### config.mk
export PLATFORM = asap7
export DESIGN_NAME = gnr_attractor_ctrl
export DESIGN_NICKNAME = d
export VERILOG_FILES = /design/src/rtl/gnr_pkg.sv /design/src/rtl/gnr_period_meter.sv /design/src/rtl/gnr_attractor_ctrl.sv
export SDC_FILE = /design/constraint.sdc
export NUM_CORES = 1
export LEC_CHECK = 0
export BUFFER_PORTS_ARGS = -buffer_cell BUFx2_ASAP7_75t_R
export CORE_ASPECT_RATIO = 0.7
export CORE_MARGIN = 1.5
export CORE_UTILIZATION = 35
export CORNER = TC
export DETAILED_ROUTE_END_ITERATION = 10
export GPL_TIMING_DRIVEN = 0
export SLEW_MARGIN = 25
export SYNTH_ARGS = -nofsm -noshare
export SYNTH_HDL_FRONTEND = slang
export SYNTH_SLANG_ARGS = --single-unit
### constraint.sdc
# times in ps, capacitances in fF
create_clock -name clk -period 363 [get_ports clk]
set_input_delay 90.75 -clock clk [delete_from_list [all_inputs] [get_ports clk]]
set_output_delay 90.75 -clock clk [all_outputs]
set_load 10 [all_outputs]
### src/rtl/gnr_pkg.sv
// Shared types for the Boolean-network attractor controller.
// Optional GNR_PERIOD_EN adds a period-measurement state.
package gnr_pkg;

    localparam int CNT_W_DEF = 16;

    // Step counts are compared only when this bit is clear (even count)
    localparam int EVEN_BIT = 0;

    typedef enum logic [2:0] {
        S_IDLE,
        S_LOAD,
        S_STEP,
        S_CMP,
        S_PERIOD,
        S_DONE
    } state_t;

endpackage

### src/rtl/gnr_period_meter.sv
// Pulse counter and s1 vs attractor compare for period measurement.
// Present only when GNR_PERIOD_EN is defined.
`ifdef GNR_PERIOD_EN
module gnr_period_meter
    import gnr_pkg::*;
#(
    parameter int N_NODES = 8,
    parameter int CNT_W   = CNT_W_DEF
) (
    input  logic               clk,
    input  logic               rst,
    input  logic               clear,
    input  logic               pulse,
    input  logic [N_NODES-1:0] s1_vec,
    input  logic [N_NODES-1:0] ref_vec,
    output logic [CNT_W-1:0]   count,
    output logic               equal
);

    always_ff @(posedge clk or negedge rst) begin
        if (!rst) begin
            count <= '0;
        end else if (clear) begin
            count <= '0;
        end else if (pulse && count != {CNT_W{1'b1}}) begin
            count <= count + 1'b1;
        end
    end

    assign equal = (s1_vec == ref_vec);

endmodule
`endif

### src/rtl/gnr_attractor_ctrl.sv
// Floyd attractor search over an array of two-copy Boolean-network nodes.
// Define GNR_PERIOD_EN to also measure the attractor period after a meet.
module gnr_attractor_ctrl
    import gnr_pkg::*;
#(
    parameter int               N_NODES   = 8,
    parameter int               CNT_W     = CNT_W_DEF,
    parameter logic [CNT_W-1:0] MAX_STEPS = {CNT_W{1'b1}}
) (
    input  logic               clk,
    input  logic               rst,
    input  logic               start,
    input  logic [N_NODES-1:0] init_vec,
    output logic               busy,
    output logic               done,
    output logic               timeout,
    output logic [N_NODES-1:0] attr_vec,
    output logic [CNT_W-1:0]   step_cnt,
    output logic [CNT_W-1:0]   period,
    output logic               reset_nos,
    output logic [N_NODES-1:0] init_state,
    output logic               start_s0,
    output logic               start_s1,
    input  logic [N_NODES-1:0] s0_vec,
    input  logic [N_NODES-1:0] s1_vec
);

    state_t           state;
    logic [CNT_W-1:0] cnt;
    logic             even_ok;
    logic             meet;

    // Odd counts always compare equal, so only even counts >= 2 count
    assign even_ok = !cnt[EVEN_BIT] && (cnt != '0);
    assign meet    = even_ok && (s0_vec == s1_vec);

`ifdef GNR_PERIOD_EN
    logic             ph;
    logic             p_eq;
    logic [CNT_W-1:0] p_cnt;
    logic [CNT_W-1:0] period_q;

    gnr_period_meter #(
        .N_NODES(N_NODES),
        .CNT_W  (CNT_W)
    ) u_meter (
        .clk    (clk),
        .rst    (rst),
        .clear  (state == S_CMP),
        .pulse  (start_s1 && state == S_PERIOD),
        .s1_vec (s1_vec),
        .ref_vec(attr_vec),
        .count  (p_cnt),
        .equal  (p_eq)
    );

    assign period = period_q;
`else
    assign period = '0;
`endif

    always_ff @(posedge clk or negedge rst) begin
        if (!rst) begin
            state      <= S_IDLE;
            cnt        <= '0;
            busy       <= 1'b0;
            done       <= 1'b0;
            timeout    <= 1'b0;
            attr_vec   <= '0;
            step_cnt   <= '0;
            reset_nos  <= 1'b0;
            init_state <= '0;
            start_s0   <= 1'b0;
            start_s1   <= 1'b0;
`ifdef GNR_PERIOD_EN
            ph         <= 1'b0;
            period_q   <= '0;
`endif
        end else begin
            done      <= 1'b0;
            reset_nos <= 1'b0;
            start_s0  <= 1'b0;
            start_s1  <= 1'b0;
            case (state)
                S_IDLE: begin
                    if (start) begin
                        init_state <= init_vec;
                        cnt        <= '0;
                        timeout    <= 1'b0;
                        busy       <= 1'b1;
                        reset_nos  <= 1'b1;
                        state      <= S_LOAD;
                    end
                end
                S_LOAD: begin
                    start_s0 <= 1'b1;
                    start_s1 <= 1'b1;
                    state    <= S_STEP;
                end
                S_STEP: begin
                    if (cnt != MAX_STEPS) begin
                        cnt <= cnt + 1'b1;
                    end
                    state <= S_CMP;
                end
                S_CMP: begin
                    if (meet) begin
                        attr_vec <= s1_vec;
                        step_cnt <= cnt;
`ifdef GNR_PERIOD_EN
                        start_s1 <= 1'b1;
                        ph       <= 1'b0;
                        state    <= S_PERIOD;
`else
                        busy     <= 1'b0;
                        done     <= 1'b1;
                        state    <= S_DONE;
`endif
                    end else if (cnt == MAX_STEPS) begin
                        timeout  <= 1'b1;
                        step_cnt <= cnt;
                        attr_vec <= '0;
                        busy     <= 1'b0;
                        done     <= 1'b1;
                        state    <= S_DONE;
                    end else begin
                        start_s0 <= 1'b1;
                        start_s1 <= 1'b1;
                        state    <= S_STEP;
                    end
                end
`ifdef GNR_PERIOD_EN
                S_PERIOD: begin
                    if (!ph) begin
                        ph <= 1'b1;
                    end else if (p_eq) begin
                        period_q <= p_cnt;
                        busy     <= 1'b0;
                        done     <= 1'b1;
                        state    <= S_DONE;
                    end else if (p_cnt == MAX_STEPS) begin
                        timeout  <= 1'b1;
                        period_q <= '0;
                        busy     <= 1'b0;
                        done     <= 1'b1;
                        state    <= S_DONE;
                    end else begin
                        start_s1 <= 1'b1;
                        ph       <= 1'b0;
                    end
                end
`endif
                S_DONE: begin
                    state <= S_IDLE;
                end
                default: begin
                    state <= S_IDLE;
                end
            endcase
        end
    end

endmodule
After elaboration in Yosys (flattened, before gate mapping)
Index checks and enable logic that the tools add are counted.

Input port bits: 27. Register bits: 56. Output and inout port bits: 54. Logic and storage cells: 62.

Add/sub/neg operators: 1. Mux-type cells: 27. Reductions and logical operators: 13. Equal/unequal tests: 11.

Operators by type and width (count): $mux W16 (4); $pmux W16 S2 (1); $add A16 B1 Y16 const B (1); $eq A16 B16 Y1 const B (1); $mux W8 (2); $ne A16 B16 Y1 const B (1); $reduce_bool A16 Y1 (1); $mux W1 (13); $pmux W3 S4 (1); $mux W3 (3); $eq A8 B8 Y1 (1); $ne A2 B2 Y1 const B (4); $eq A3 B2 Y1 const B (2); $pmux W1 S2 (3); $reduce_and A3 Y1 (2); $reduce_bool A2 Y1 (3); $reduce_and A2 Y1 (2); $reduce_and A4 Y1 (1); $eq A3 B1 Y1 const B (1); $logic_not A3 Y1 (1); $ne A3 B3 Y1 const B (1); $logic_and A1 B1 Y1 (2); $logic_not A1 Y1 (1).

Longest topological paths before layout
Gate-level depths: netlist of the first run.

Depth after elaboration: 5. Gate-level depth with buffers: 8. Mapped depth without buffers: 5.

Worst setup path after synthesis of the first run
No wires, ideal clock.

Path type: reg-to-reg. From: register cnt[2]. To: register step_cnt[13]. Path buffers: 3. Period minus slack after synthesis: 319.7 ps. Setup time: 27.8 ps. Required time: 335.2 ps. Cell stages (with the launch flop): 9. Arrival time: 291.8 ps. Setup slack: 43.3 ps. Cells stage by stage: DFFASRHQNx1 -> OR5x1 -> BUFx3 -> OR4x1 -> BUFx6f -> OR2x6 -> BUFx6f -> AND2x2 -> AOI22x1.

Longest elaborated chain between the ends: 5. Elaborated cells between the ends (all ways): 7. Classes of those cells: eq/ne: 1; mux: 1; reduce/logical: 5.

Ends and longest elaborated chain: from (decl) (line gnr_attractor_ctrl.sv:29) `logic [CNT_W-1:0] cnt;`; from (signal assigned) (line gnr_attractor_ctrl.sv:102) `cnt <= cnt + 1'b1;`; $reduce_bool A16 Y1 (line gnr_attractor_ctrl.sv:34) `assign even_ok = !cnt[EVEN_BIT] && (cnt != '0);`; $logic_and A1 B1 Y1 (line gnr_attractor_ctrl.sv:34); $logic_and A1 B1 Y1 (line gnr_attractor_ctrl.sv:35) `assign meet = even_ok && (s0_vec == s1_vec);`; $reduce_bool A2 Y1 (no source line); $reduce_and A2 Y1 (no source line); to (signal assigned) (line gnr_attractor_ctrl.sv:109) `step_cnt <= cnt;`; to (signal assigned) (line gnr_attractor_ctrl.sv:121) `step_cnt <= cnt;`; to (decl) (line gnr_attractor_ctrl.sv:18) `output logic [CNT_W-1:0] step_cnt,`.

Several ways; a longest one is shown, not always the timed one. A chain may end at the register's enable or synchronous reset.

Worst setup path after layout of the first run
From: register cnt[2]. To: register step_cnt[9].

The elaborated chain is that of the path after synthesis.

==> results.md, run 1 <==
- The M4 track utilization from global routing is 1.935%.
- The type of the worst setup path is reg2reg.
- STA classifies the critical path endpoint as a flip-flop.
- The worst ir drop on vdd is 2729 µV.
- For this run, the detailed router's first-pass iteration total came to 2.
- The leakage power is 46.04 nW.
- The hold violation count in the final report was 0.
- The highest achievable clock rate is 2902 MHz.
- The standard-cell row count is 34.
- The part of the total power dissipated in combinational logic is 45.3%.
- Synthesis handed over a netlist of 328 instances.
- The final instance count without filler cells is 539.
- The post-layout minimum cycle time is 344.6 ps.
- The worst-case register-to-register setup slack is 18 ps.
- The number of pins with negative max-slew slack in the final report was 0.
- At the end of routability-driven placement, the weighted congestion stood at 0.5274.
- The area growth from synthesis to layout is 24.18%.
- Adding up every negative setup slack in the final design gives 0 ps.
- Global routing consumed, on the M2 layer, between 10% and 20% of the routing resources.
- The maximum number of pins on one net before global-route repair is 24.
- TritonCTS built the clock tree.
- In this run the critical register-to-register path is captured at step_cnt[9].
- The area of the core is between 100 and 150 µm².
- The number of setup buffers added after CTS is 0.
- The cell count after placement is 532.
- The reg-to-reg startpoint is cnt[2].
- The critical path starts at cnt[2].
- The top cell family by delay on the critical path is simple AND/OR/NAND/NOR gates.
- Clock skew on the completed layout was measured at 4.400 ps.
- The M3 routing resource usage after global routing is 9.163%.
- After global routing the overflow that remains totals 0.
- The number of antenna-violating nets in the routed design is 0.
- In this run, CTS created clock tree buffers numbering 5.
- The slowest cell on the critical path is DFFASRHQNx1.
- The number of port buffers is 64.
- M2 is the most crowded layer.
- The number of buffers inserted by hold repair at cts is 0.
- The H-tree was split into 2 levels.
- The post-cts gate resize count is 0.
- The average cell area after synthesis is 0.1392 µm².
- After synthesis, the netlist uses 38 different library cells.
- The HPWL after detailed placement is 767.8 µm.
- The headroom to the max-slew limit is 70.61%.
- The number of global-route vias before repair is 2987.
- The count of vias placed by the detailed router is 3320.
- The count of endpoints failing setup in the final report is 0.
- The sum of buffers and inverters on the critical path is 3.
- The proportion of power drawn by the clock network is between 10% and 20%.
- The clock drives 56 sinks.
- The share of cells above drive strength 1 is 36.73%.
- The synthesized cell area is 45.65 µm².
- The number of buffers on the longest clock path is 2.
- The power density over the cells is between 9000 and 10000 nW/µm².
- The arrival time of the worst setup path is ~400 ps.
- Setup repair after global routing left no endpoint under its margin.
- The warning count from the yosys run is 1.
- Wires add up to 986 µm.
- The largest single stage delay on the critical path is 87 ps.
- The internal cell power is 0.3059 mW.
- The slew at the pin with the worst max-slew slack is 94.04 ps.
- The flow ran to the end, and the final reports show no timing, DRC or antenna violations.
- The number of filler cells placed in the layout is about 680.
- After synthesis, flip-flops and latches occupy 46.50% of the total area.
- The horizontal die dimension is 16.65 µm.
- The worst reg-to-reg path cell count is 8.
- Clock tree synthesis selected as its root buffer the cell BUFx4.
- The number of diodes is 0.
- Pin placement for this block handled 81 I/O pins.
- The source-to-sink clock delay at the later pin of the worst-skew pair is 60 ps.
- The global router's overall resource usage is about 5.6%.
- Once the floorplan was initialized, standard cells occupied 36.54% of the core.
- The final worst-path cycle share is 94.94%.
- The die area is 209.0 µm².
- The critical path goes through OR5x1, BUFx3, OR4x1, BUFx6f, NOR2x2, AO31x2, BUFx12f, AOI22x1.
- Across the run, the number of max-cap violations was 0.
- For this block, the initial DRC count from the detailed router was 78.
- The final layout contains approximately 500 nets.
- The net load switching power is approximately 0.25 mW.
- The average wire length per cell after detail routing is 1.829 µm.
- The relative contribution of sequential cells to total power is 37.4%.
- The worst setup path is launched from a flip-flop.
- Synthesis inferred 56 register bits.
- The tightest min-delay check is of the in2async type.
- The DRC violations left is 0.
- Along the worst path, the maximum fanout reaches 10.
- STA puts the critical path data required time at 416 ps.
- In the routed layout, each cell is associated on average with a via count of 6.160.
- The first global-routing pass estimated 1549 µm of wire.
- From bottom edge to top edge, the die measures 12.56 µm.
- After clock tree synthesis, the clock-pin slew on the worst setup and hold paths is 28 ps.
- Of the total power, the share spent switching nets is 44.54%.
## cells in the final DEF (no fill, tap or decap), drive strengths merged, types with 2 or more instances in the layout
cell	instances
AO22	3
TIEHI	56
AND5	2
AO31	2
AND2	35
NOR2	4
INV	65
AOI22	10
NOR3	3
BUF	103
XNOR2	8
OR2	5
NAND2	9
OR3	6
OAI21	3
AO21	22
OA211	4
OR5	2
OR4	9
OA21	10
AND3	9
AO221	2
DFFASRHQN	56
TIELO	16
AND4	17
AOI21	4
## synth_stat cells
library cell | number | area, µm²
AOI211x1 | 1 | 0.1750
NOR2x1 | 3 | 0.2624
AO221x1 | 2 | 0.2916
OAI21x1 | 3 | 0.3499
AOI22x1 | 10 | 1.458
XNOR2x2 | 8 | 1.283
XOR2x2 | 1 | 0.1604
BUFx12f | 1 | 0.2624
TIEHIx1 | 1 | 0.04374
AND2x2 | 35 | 3.062
OR2x2 | 4 | 0.3499
BUFx3 | 1 | 0.08748
TIELOx1 | 1 | 0.04374
OA222x2 | 1 | 0.1750
OR5x1 | 2 | 0.2333
NOR2x2 | 1 | 0.1458
NAND3x1 | 1 | 0.1604
AO21x2 | 1 | 0.1021
OA211x2 | 4 | 0.4666
AND3x1 | 9 | 0.7873
AOI21x1 | 4 | 0.4666
NOR3x1 | 3 | 0.4811
AO31x2 | 2 | 0.4666
OR3x1 | 6 | 0.5249
OA21x2 | 10 | 1.021
AND5x1 | 2 | 0.2333
OR4x1 | 9 | 0.9185
BUFx6f | 3 | 0.4374
AO21x1 | 21 | 1.837
DFFASRHQNx1 | 56 | 21.23
AO32x1 | 1 | 0.1166
AO211x2 | 1 | 0.2333
OR2x6 | 1 | 0.1750
AO22x1 | 3 | 0.3937
NAND2x1 | 9 | 0.7873
AND4x1 | 17 | 1.735
INVx1 | 64 | 2.799
BUFx2 | 26 | 1.895
## power by group through the flow
stage	combinational, mW	sequential (mW)	clock, mW
floorplan	0.205	0.206	0
global placement	0.247	0.210	0
detailed placement	0.250	0.211	0
CTS	0.251	0.206	0.0971
global route	0.260	0.207	0.102
finish	0.250	0.206	0.0955
## registers in the layout, summed over array words and instances (netlist names)
register    flops
cnt            16
timeout         1
busy            1
reset_nos       1
done            1
state           3
init_state      8
attr_vec        8
step_cnt       16
start_s1        1
## worst max path at each step
| stage | endpoint | slack, ps | cells after the start |
|---|---|---|---|
| finish | step_cnt[9] | 18 | 8 |
| detailed placement | done | 26 | 7 |
| floorplan | step_cnt[13] | 43 | 8 |
| CTS | done | 27 | 7 |
| global route | step_cnt[11] | 14 | 8 |
| global placement | step_cnt[9] | 28 | 8 |
## worst register-to-register path, stage by stage, from the launching register on
cell         delay (ps)
DFFASRHQNx1          87
OR5x1                55
BUFx3                26
OR4x1                38
BUFx6f               25
NOR2x2               21
AO31x2               46
BUFx12f              27
AOI22x1              14
## cells by family after synthesis
family                 share of synthesized area, %
buffers and inverters                         12.01
XOR/XNOR                                      3.162
flip-flops                                    46.50
AO/OA/AOI/OAI                                 16.54
AND/OR/NAND/NOR                               21.59
other                                        0.1916
## final cells by class
class                      instances  area (µm²)  area share, %
multi-input combinational        175       18.85          33.26
clock inverter                     1     0.08748         0.1543
clock buffer                       6      0.7144          1.260
tap                               68       1.983          3.498
buffer                            31       2.683          4.733
sequential                        56       21.23          37.45
inverter                          64       2.799          4.938
tie                               72       3.149          5.556
timing repair buffer              66       5.190          9.156
## stage by stage
step                total power [mW]  cell area, µm²  hold WS [ps]  setup slack (ps)  util, %
floorplan                     0.4108           48.71         56.04             43.34        -
global placement              0.4569           55.36         58.01             27.84    44.32
detailed placement            0.4604           55.89         58.35             26.45    44.74
CTS                           0.5534           56.69         40.20             26.70    45.38
global route                  0.5693           56.69         40.14             13.90    45.38
finish                        0.5517           56.69         40.04             18.38    45.38
## metal layers
layer	share of wire, %	wire [µm]	vias to the layer above
M7	0	0	-
M6	0	0	0
M5	4.2	41	0
M4	9.1	90	50
M3	40	398	220
M2	46	456	1774
M1	-	-	1276
(Power assumes the default switching activity.)
==> run 2: changes to the inputs <==
--- a/config.mk
+++ b/config.mk
@@ -12,6 +12,7 @@
 export CORNER = TC
 export DETAILED_ROUTE_END_ITERATION = 10
 export GPL_TIMING_DRIVEN = 0
+export PLACE_DENSITY = 0.68
 export SLEW_MARGIN = 25
 export SYNTH_ARGS = -nofsm -noshare
 export SYNTH_HDL_FRONTEND = slang
==> constraint.sdc (replaced) <==
# times in ps, capacitances in fF
create_clock -name clk -period 410 [get_ports clk]
set_input_delay 102.5 -clock clk [delete_from_list [all_inputs] [get_ports clk]]
set_output_delay 102.5 -clock clk [all_outputs]
set_load 10 [all_outputs]
==> run 2 against run 1 <==
Flip-flop and latch count is the same. Worst hold slack better by 4.3 ps. Largest power group unchanged. Final area about the same. Wire length down 1.6%. Clock-buffer cell count is the same. Clock power shrank 16%. Global-route usage increased by 0.054 points. Combinational power is 12% lower. Critical path depth unchanged. First-iteration DRC count down 1.3%. Highest routed layer unchanged.
==> results.md, run 2 (synthesized netlist as in run 1, its figures left out) <==
- The run finished with clean final reports.
- The first element of the critical path is cnt[2].
- The total number of H-tree levels came to 2 (unchanged).
- The root buffer cell is BUFx4.
- The termination of the worst setup path is step_cnt[10].
- The highest achievable clock rate is 2947 MHz (+1.6%).
- The maximum number of pins on one net before global-route repair was 22 (-8.3%).
- The largest registers in the layout are cnt: 16 flops, step_cnt: 16 flops.
- The part of the total power dissipated in combinational logic was 45.6% (+0.3 points).
- The source-to-sink clock delay at the later pin of the worst-skew pair was 60 ps (about the same).
- The average wire length per cell after detail routing came to 1.796 µm (-1.8%).
- The count of vias placed by the detailed router is 3383 (+1.9%).
- The length of routed wiring on M2 is 414 µm (-9.2%).
- The type of the worst setup path is reg2reg.
- The reported max-cap violation count is 0 (unchanged).
- The headroom to the max-slew limit is 75.07% (+4.5 points).
- The CTS tree is done.
- The number of port buffers came to 64 (unchanged).
- The final setup slack of the worst path is 70.68 ps (+52.29 ps).
- The required arrival time at the worst endpoint came to 452 ps (+36 ps).
- The number of buffers on the longest clock path was 2 (unchanged).
- The number of filler cells placed in the layout is 663 (-1.8%).
- The detail-routed via count per cell is 6.265 (+1.7%).
- The relative contribution of sequential cells to total power was 37.8% (+0.4 points).
- The number of antenna-violating nets in the routed design is 0 (unchanged).
- The number of CTS-inserted buffers is 5 (unchanged).
- The die span in y is 12.56 µm (unchanged).
- The arrival time of the worst setup path came to 381 ps (-17 ps).
- The switching part of the total is 45.40% (+0.86 points).
- The hold violation count in the final report is 0 (unchanged).
- The worst clock skew on the final layout is 4.538 ps (+0.1376 ps).
- The global router's overall resource usage was 5.660% (+0.054 points).
- The DRC violations left came to 0 (unchanged).
- The number of diodes was 0 (unchanged).
- The starting utilization of the core area is 36.54% (unchanged).
- The horizontal die dimension came to 16.65 µm (unchanged).
- The number of buffers inserted by hold repair at cts was 0 (unchanged).
- The net load switching power is 0.2199 mW (-10%).
- The final worst-path cycle share is 82.76% (-12 points).
- Setup repair after global routing left no endpoint under its margin.
- The number of global-route vias before repair came to 3123 (+4.6%).
- The internal cell power was 0.2644 mW (-14%).
- The number of nets in the final layout is 498 (unchanged).
- The post-detailed-routing wire length is 970 µm (-1.6%).
- The first-pass iteration count of the detailed router is 4 (+2).
- The core occupancy in the finished layout is 45.35% (about the same).
- In this run the critical register-to-register path is captured at step_cnt[10].
- The reg-to-reg startpoint is cnt[2].
- The number of setup buffers added after CTS is 0 (unchanged).
- The HPWL after detailed placement came to 767.5 µm (about the same).
- The overall overflow remaining after global route is 0 (unchanged).
- The weighted congestion at the end of routability-driven global placement is 0.5196 (-1.5%).
- The worst ir drop on vdd is 2186 µV (-20%).
- The detailed router used layers up to and including M5.
- The setup TNS is 0 ps (unchanged).
- The post-layout minimum cycle time is 339.3 ps (-5.293 ps).
- The worst-case register-to-register setup slack is 71 ps (+52 ps).
- The kind of capture point of the worst setup path is a flip-flop.
- The total non-filler cell area in the finished layout was 56.66 µm² (about the same).
- The power density over the cells is 8550 nW/µm² (-12%).
- The wire length on M4 is 100 µm (+11%).
- The area of the core is 124.9 µm² (unchanged).
- The share of cells above drive strength 1 came to 36.86% (+0.13 points).
- The die area is 209.0 µm² (unchanged).
- The clock edge transition at the registers on the reported setup and hold paths is 29 ps (about the same).
- The library cell used most frequently in the layout, excluding fill and tap cells, is BUFx2.
- The minimum setup slack after placement was 68.26 ps (+41.81 ps).
- The iteration-0 DRC count of the detailed router is 77 (-1.3%).
- The worst setup path is launched from a flip-flop.
- The worst reg-to-reg path cell count is 8 (unchanged).
- The routed length on M3 is 412 µm (+3.5%).
- The total placed instance area was 55.89 µm² (unchanged).
- The slew at the pin with the worst max-slew slack was 79.78 ps (-14.26 ps).
- The top-level port count is 81 (unchanged).
- The number of pins with negative max-slew slack in the final report is 0 (unchanged).
- The worst hold path belongs to the class in2async.
- The proportion of power drawn by the clock network was 16.6% (-0.7 points).
- Leaving out fill and tap cells, the most frequent cells in the layout are 91 x BUFx2, 64 x INVx1, 56 x DFFASRHQNx1, 56 x TIEHIx1, 35 x AND2x2.
- The layout overhead on the synthesized area came to 24.11% (about the same).
- The leakage power is 45.93 nW (-0.24%).
- The number of clock sinks is 56 (unchanged).
- The first-pass GRT wire length is 1578 µm (+1.9%).
- The worst hold slack across all endpoints is 44.32 ps (+4.271 ps).
- The standard-cell row count is 34 (unchanged).
- The post-cts gate resize count is 0 (unchanged).
- The biggest fanout along the worst timing path came to 10 (unchanged).
- The count of endpoints failing setup in the final report is 0 (unchanged).
run 2: power by group through the flow:
stage	clock network (mW)	logic (mW)	registers, mW
2_1_floorplan	0	0.181	0.183
3_3_place_gp	0	0.218	0.186
3_5_place_dp	0	0.221	0.187
4_1_cts	0.0823	0.221	0.183
5_1_grt	0.0873	0.230	0.184
6_report	0.0803	0.221	0.183
run 2: layout make-up:
cell class | instances | area [µm²] | share of cell area [%]
plain buffers | 31 | 2.683 | 4.735
clock buffers | 6 | 0.5832 | 1.029
clock inverters | 2 | 0.1895 | 0.3345
inverters | 64 | 2.799 | 4.941
multi-input cells | 175 | 18.85 | 33.27
flip-flops and latches | 56 | 21.23 | 37.47
well taps | 68 | 1.983 | 3.500
tie cells | 72 | 3.149 | 5.558
repair buffers | 66 | 5.190 | 9.161
run 2: critical path, cell delays in order, from the launching register on:
cell	delay, ps
DFFASRHQNx1	88
OR5x1	53
BUFx3	26
OR4x1	37
BUFx6f	25
OR2x6	31
BUFx6f	23
AND2x2	23
AOI22x1	13
run 2: how the worst min path moves through the flow:
stage | start | end | slack, ps | cells after the start
after CTS | rst | init_state[0] | 46 | 1
after floorplan | busy | busy | 56 | 1
after global routing | rst | step_cnt[0] | 44 | 1
after global placement | busy | busy | 58 | 1
final | rst | step_cnt[0] | 44 | 1
after detailed placement | busy | busy | 58 | 1
run 2: routing by layer:
layer  global-route usage (%)  up-vias
M1                          -     1277
M2                      14.41     1820
M3                      9.447      237
M4                      2.286       49
M5                      1.838        0
M6                          0        0
M7                          0        -
run 2: metrics by stage:
step | total power, mW | instances
2_1_floorplan | 0.3637 | 398
3_3_place_gp | 0.4039 | 530
3_5_place_dp | 0.4077 | 532
4_1_cts | 0.4863 | 540
5_1_grt | 0.5018 | 540
6_report | 0.4844 | 540
==> run 3: changes to the inputs <==
--- a/config.mk
+++ b/config.mk
@@ -5,6 +5,7 @@
 export SDC_FILE = /design/constraint.sdc
 export NUM_CORES = 1
 export LEC_CHECK = 0
+export ABC_AREA = 1
 export BUFFER_PORTS_ARGS = -buffer_cell BUFx2_ASAP7_75t_R
 export CORE_ASPECT_RATIO = 0.7
 export CORE_MARGIN = 1.5
@@ -12,7 +13,7 @@
 export CORNER = TC
 export DETAILED_ROUTE_END_ITERATION = 10
 export GPL_TIMING_DRIVEN = 0
-export PLACE_DENSITY = 0.68
+export PLACE_DENSITY = 0.7
 export SLEW_MARGIN = 25
 export SYNTH_ARGS = -nofsm -noshare
 export SYNTH_HDL_FRONTEND = slang
==> constraint.sdc (replaced) <==
# times in ps, capacitances in fF
create_clock -name clk -period 290 [get_ports clk]
set_input_delay 72.5 -clock clk [delete_from_list [all_inputs] [get_ports clk]]
set_output_delay 72.5 -clock clk [all_outputs]
set_load 10 [all_outputs]
==> run 3 against run 2 <==
The run now ends with negative setup slack unresolved. Sequential power up 52%. Clock skew rose by 0.11 ps. Combinational power grew to 2.7 times the previous value. Clock power grew 53%. Area after synthesis rose by 8.8%. First-iteration DRC count is 73% lower. Worst hold slack lost 31 ps. Critical path type unchanged. Critical endpoint is now attr_vec[4]. Highest routed layer unchanged.
==> results.md, run 3 <==
- The flow ran to the end, but the final reports show violations.
- The checks that failed: negative setup slack.
- The biggest fanout along the worst timing path is 7 (-3).
- The dominant combinational cell family by area after synthesis is simple AND/OR/NAND/NOR gates.
- The cell sitting at the root of the clock tree is a BUFx4.
- The average wire length per cell after detail routing is 1.721 µm (-4.2%).
- The die span in y is 12.96 µm (+3.3%).
- The number of antenna-violating nets in the routed design is 0 (unchanged).
- The area of the core is 138.0 µm² (+11%).
- The average cell area after synthesis was 0.1383 µm² (-0.64%).
- The highest achievable clock rate is 3406 MHz (+16%).
- The critical path goes through BUFx3, NOR2x2, NAND3x2, NOR2x2, NAND3x2, AOI21x1, BUFx6f, BUFx6f, OAI21x1.
- The final setup slack of the worst path came to -3.631 ps (-74.31 ps).
- The weighted congestion at the end of routability-driven global placement is 0.5312 (+2.2%).
- The count of vias placed by the detailed router is 3551 (+5.0%).
- The relative contribution of sequential cells to total power is 27.8% (-10 points).
- The number of CTS-inserted buffers is 5 (unchanged).
- The part of the total power dissipated in combinational logic is 59.9% (+14 points).
- The number of filler cells placed in the layout is 703 (+6.0%).
- The number of diodes came to 0 (unchanged).
- The post-synthesis xor/xnor area fraction is 7.430% (+4.3 points).
- The sum of buffers and inverters on the critical path is 3 (unchanged).
- The number of different library cells in the post-synthesis netlist is 25 (-34%).
- The post-detailed-routing wire length is 1053 µm (+8.6%).
- The worst hold path belongs to the class in2async.
- The largest registers in the layout are cnt: 16 flops, step_cnt: 16 flops.
- The source-to-sink clock delay at the later pin of the worst-skew pair was 61 ps (about the same).
- The proportion of power drawn by the clock network is 12.3% (-4.3 points).
- The worst clock skew on the final layout is 4.643 ps (+0.1056 ps).
- The number of nets in the final layout is 566 (+14%).
- The share of cells above drive strength 1 is 35.93% (-0.94 points).
- The number of buffers inserted by hold repair at cts is 0 (unchanged).
- The leakage power is 53.99 nW (+18%).
- The top-level port count is 81 (unchanged).
- The arrival time of the worst setup path is 336 ps (-45 ps).
- The type of the worst setup path is reg2reg.
- Ranked by instance count, the synthesized netlist is headed by 68 x NAND2x1, 60 x INVx1, 56 x DFFASRHQNx1.
- The first-pass iteration count of the detailed router is 2 (-2).
- The power density over the cells is 15370 nW/µm² (+80%).
- The layout overhead on the synthesized area is 31.16%.
- The total non-filler cell area in the finished layout is 65.11 µm² (+15%).
- The iteration-0 DRC count of the detailed router was 21 (-73%).
- The horizontal die dimension is 17.23 µm (+3.5%).
- The number of register bits inferred by synthesis came to 56 (unchanged).
- The arithmetic-cell share of the synthesized area counting full adders, half adders and majority gates was 0% (unchanged).
- The largest area contributor in the synthesized netlist is DFFASRHQNx1.
- The proportion of register bits with asynchronous set or reset after synthesis is 100.0% (unchanged).
- The total placed instance area is 60.14 µm² (+7.6%).
- The net load switching power is 0.4937 mW (+120%).
- The CTS tree is done.
- The fraction of the mapped netlist area in compound gates came to 11.84% (-4.7 points).
- The hold violation count in the final report is 0 (unchanged).
- The setup TNS came to -59.24 ps (-59.24 ps).
- The required arrival time at the worst endpoint is 332 ps (-120 ps).
- The reported max-cap violation count is 0 (unchanged).
- The share of the synthesized area in the top cell type was 42.76% (-3.7 points).
- The post-synthesis sequential area ratio is 42.76% (-3.7 points).
- Setup repair after global routing could not meet its margin everywhere.
- The detail-routed via count per cell came to 5.802 (-7.4%).
- The startpoint type of the worst setup path is a flip-flop.
- The largest stage delay on the critical path is 69 ps (-19 ps).
- The total number of H-tree levels came to 2 (unchanged).
- The HPWL after detailed placement came to 768.1 µm (about the same).
- The minimum setup slack after placement is -80.92 ps (-149.2 ps).
- The headroom to the max-slew limit is 73.69% (-1.4 points).
- The global router's overall resource usage was 5.667% (+0.0066 points).
- The die area is 223.4 µm² (+6.9%).
- The worst hold slack across all endpoints is 13.76 ps (-30.55 ps).
- The clock edge transition at the registers on the reported setup and hold paths came to 32 ps (+3 ps).
- The most used flip-flop cell after synthesis is DFFASRHQNx1.
- The maximum number of pins on one net before global-route repair is 25 (+14%).
- The number of clock sinks is 56 (unchanged).
- STA classifies the critical path endpoint as a flip-flop.
- The overall overflow remaining after global route is 0 (unchanged).
- The slowest cell on the critical path is DFFASRHQNx1.
- The area used by multi-input combinational logic is 23.49 µm² (+25%).
- By area the synthesized netlist is led by DFFASRHQNx1 43%, NAND2x1 12%, OAI21x1 5.4%.
- The standard-cell row count was 36 (+5.9%).
- The fraction of the mapped netlist area in simple logic gates is 27.43% (+5.8 points).
- The number of instances in the synthesized netlist is 359 (+9.5%).
- The top cell family by delay on the critical path is buffers and inverters.
- The most common cell in the netlist is NAND2x1.
- The slew at the pin with the worst max-slew slack was 84.18 ps (+4.399 ps).
- The most common library cell in the layout ignoring fill and taps is BUFx2.
- The switching part of the total came to 49.34% (+3.9 points).
- The internal cell power was 0.5068 mW (+92%).
- The post-layout minimum cycle time is 293.6 ps (-45.69 ps).
- The DRC violations left was 0 (unchanged).
- The number of pins with negative max-slew slack in the final report is 0 (unchanged).
- The starting utilization of the core area was 35.96% (-0.58 points).
- The number of port buffers is 63 (-1.6%).
- The worst ir drop on vdd came to 5220 µV (+140%).
- The first-pass GRT wire length is 1637 µm (+3.7%).
- The number of buffers on the longest clock path is 2 (unchanged).
- The library cells used most frequently in the layout, excluding fill and tap cells, are 87 x BUFx2, 65 x NAND2x1, 58 x INVx1.
- The synthesized cell area is 49.65 µm² (+8.8%).
- The total area of sequential cells is 21.23 µm² (unchanged).
- The final worst-path cycle share came to 101.3% (+18 points).
- The warning count from the yosys run is 1 (unchanged).
- The count of endpoints failing setup in the final report is 25 (+25).
- The number of global-route vias before repair is 3287 (+5.3%).
## run 3: cell type report
type,instances,share of cell area [%]
Multi-Input combinational cell,209,36.07
Clock buffer,6,1.052
Sequential cell,56,32.60
Inverter,63,4.501
Buffer,29,3.896
Tap cell,72,3.224
Tie cell,72,4.837
Timing Repair Buffer,103,13.55
Clock inverter,2,0.2687
## run 3: cell families after synthesis
| kind of cell | Yosys count |
|---|---|
| DFF | 56 |
| and+or+nand+nor | 134 |
| xor gates and xnor gates | 23 |
| buffers and inverters | 92 |
| AOI/OAI and AO/OA | 52 |
| other | 2 |
## run 3: path summary, 6_finish.rpt
| check | from | end | slack (ps) | cells past startpoint |
|---|---|---|---|---|
| min | rst | attr_vec[3] | 14 | 1 |
| max | cnt[0] | attr_vec[4] | -4 | 9 |
| max in group asynchronous | rst | step_cnt[8] | 198 | 2 |
| max reg2reg | cnt[0] | attr_vec[4] | -4 | 9 |
| min reg2reg | step_cnt[0] | step_cnt[0] | 55 | 1 |
| min in group clk | s1_vec[5] | attr_vec[5] | 37 | 3 |
## run 3: stage by stage
| stage | total power, mW | util (%) | cells |
|---|---|---|---|
| after global routing | 1.035 | 47.17 | 612 |
| after global placement | 0.8028 | 43.17 | 564 |
| final | 1.001 | 47.17 | 612 |
| after floorplan | 0.7248 | - | 429 |
| after detailed placement | 0.8100 | 43.57 | 566 |
| after CTS | 0.9820 | 46.41 | 604 |
## run 3: power by group through the flow
stage / Sequential, mW / Clock, mW / Combinational [mW]
floorplan: 0.296 / 0 / 0.429
global placement: 0.301 / 0 / 0.502
detailed placement: 0.302 / 0 / 0.508
CTS: 0.278 / 0.125 / 0.579
global route: 0.282 / 0.131 / 0.622
finish: 0.278 / 0.123 / 0.599
## run 3: per-layer routing
| metal | up-vias | global-route usage [%] | part of all wire, % | wire (µm) |
|---|---|---|---|---|
| M7 | - | 0 | 0 | 0 |
| M6 | 0 | 0 | 0 | 0 |
| M5 | 0 | 1.149 | 3.0 | 32 |
| M4 | 47 | 2.210 | 9.8 | 103 |
| M3 | 226 | 10.92 | 46 | 480 |
| M2 | 1923 | 13.35 | 42 | 437 |
| M1 | 1355 | - | - | - |
## run 3: repair_timing
| item | CTS | global route |
|---|---|---|
| resized for setup | 7 | 10 |
| setup buffers | 29 | 5 |
| endpoints found under the setup margin | 40 | 41 |
| cloned | 1 | 3 |
| hold endpoints to repair | 0 | 0 |
| pin swaps | 14 | 4 |
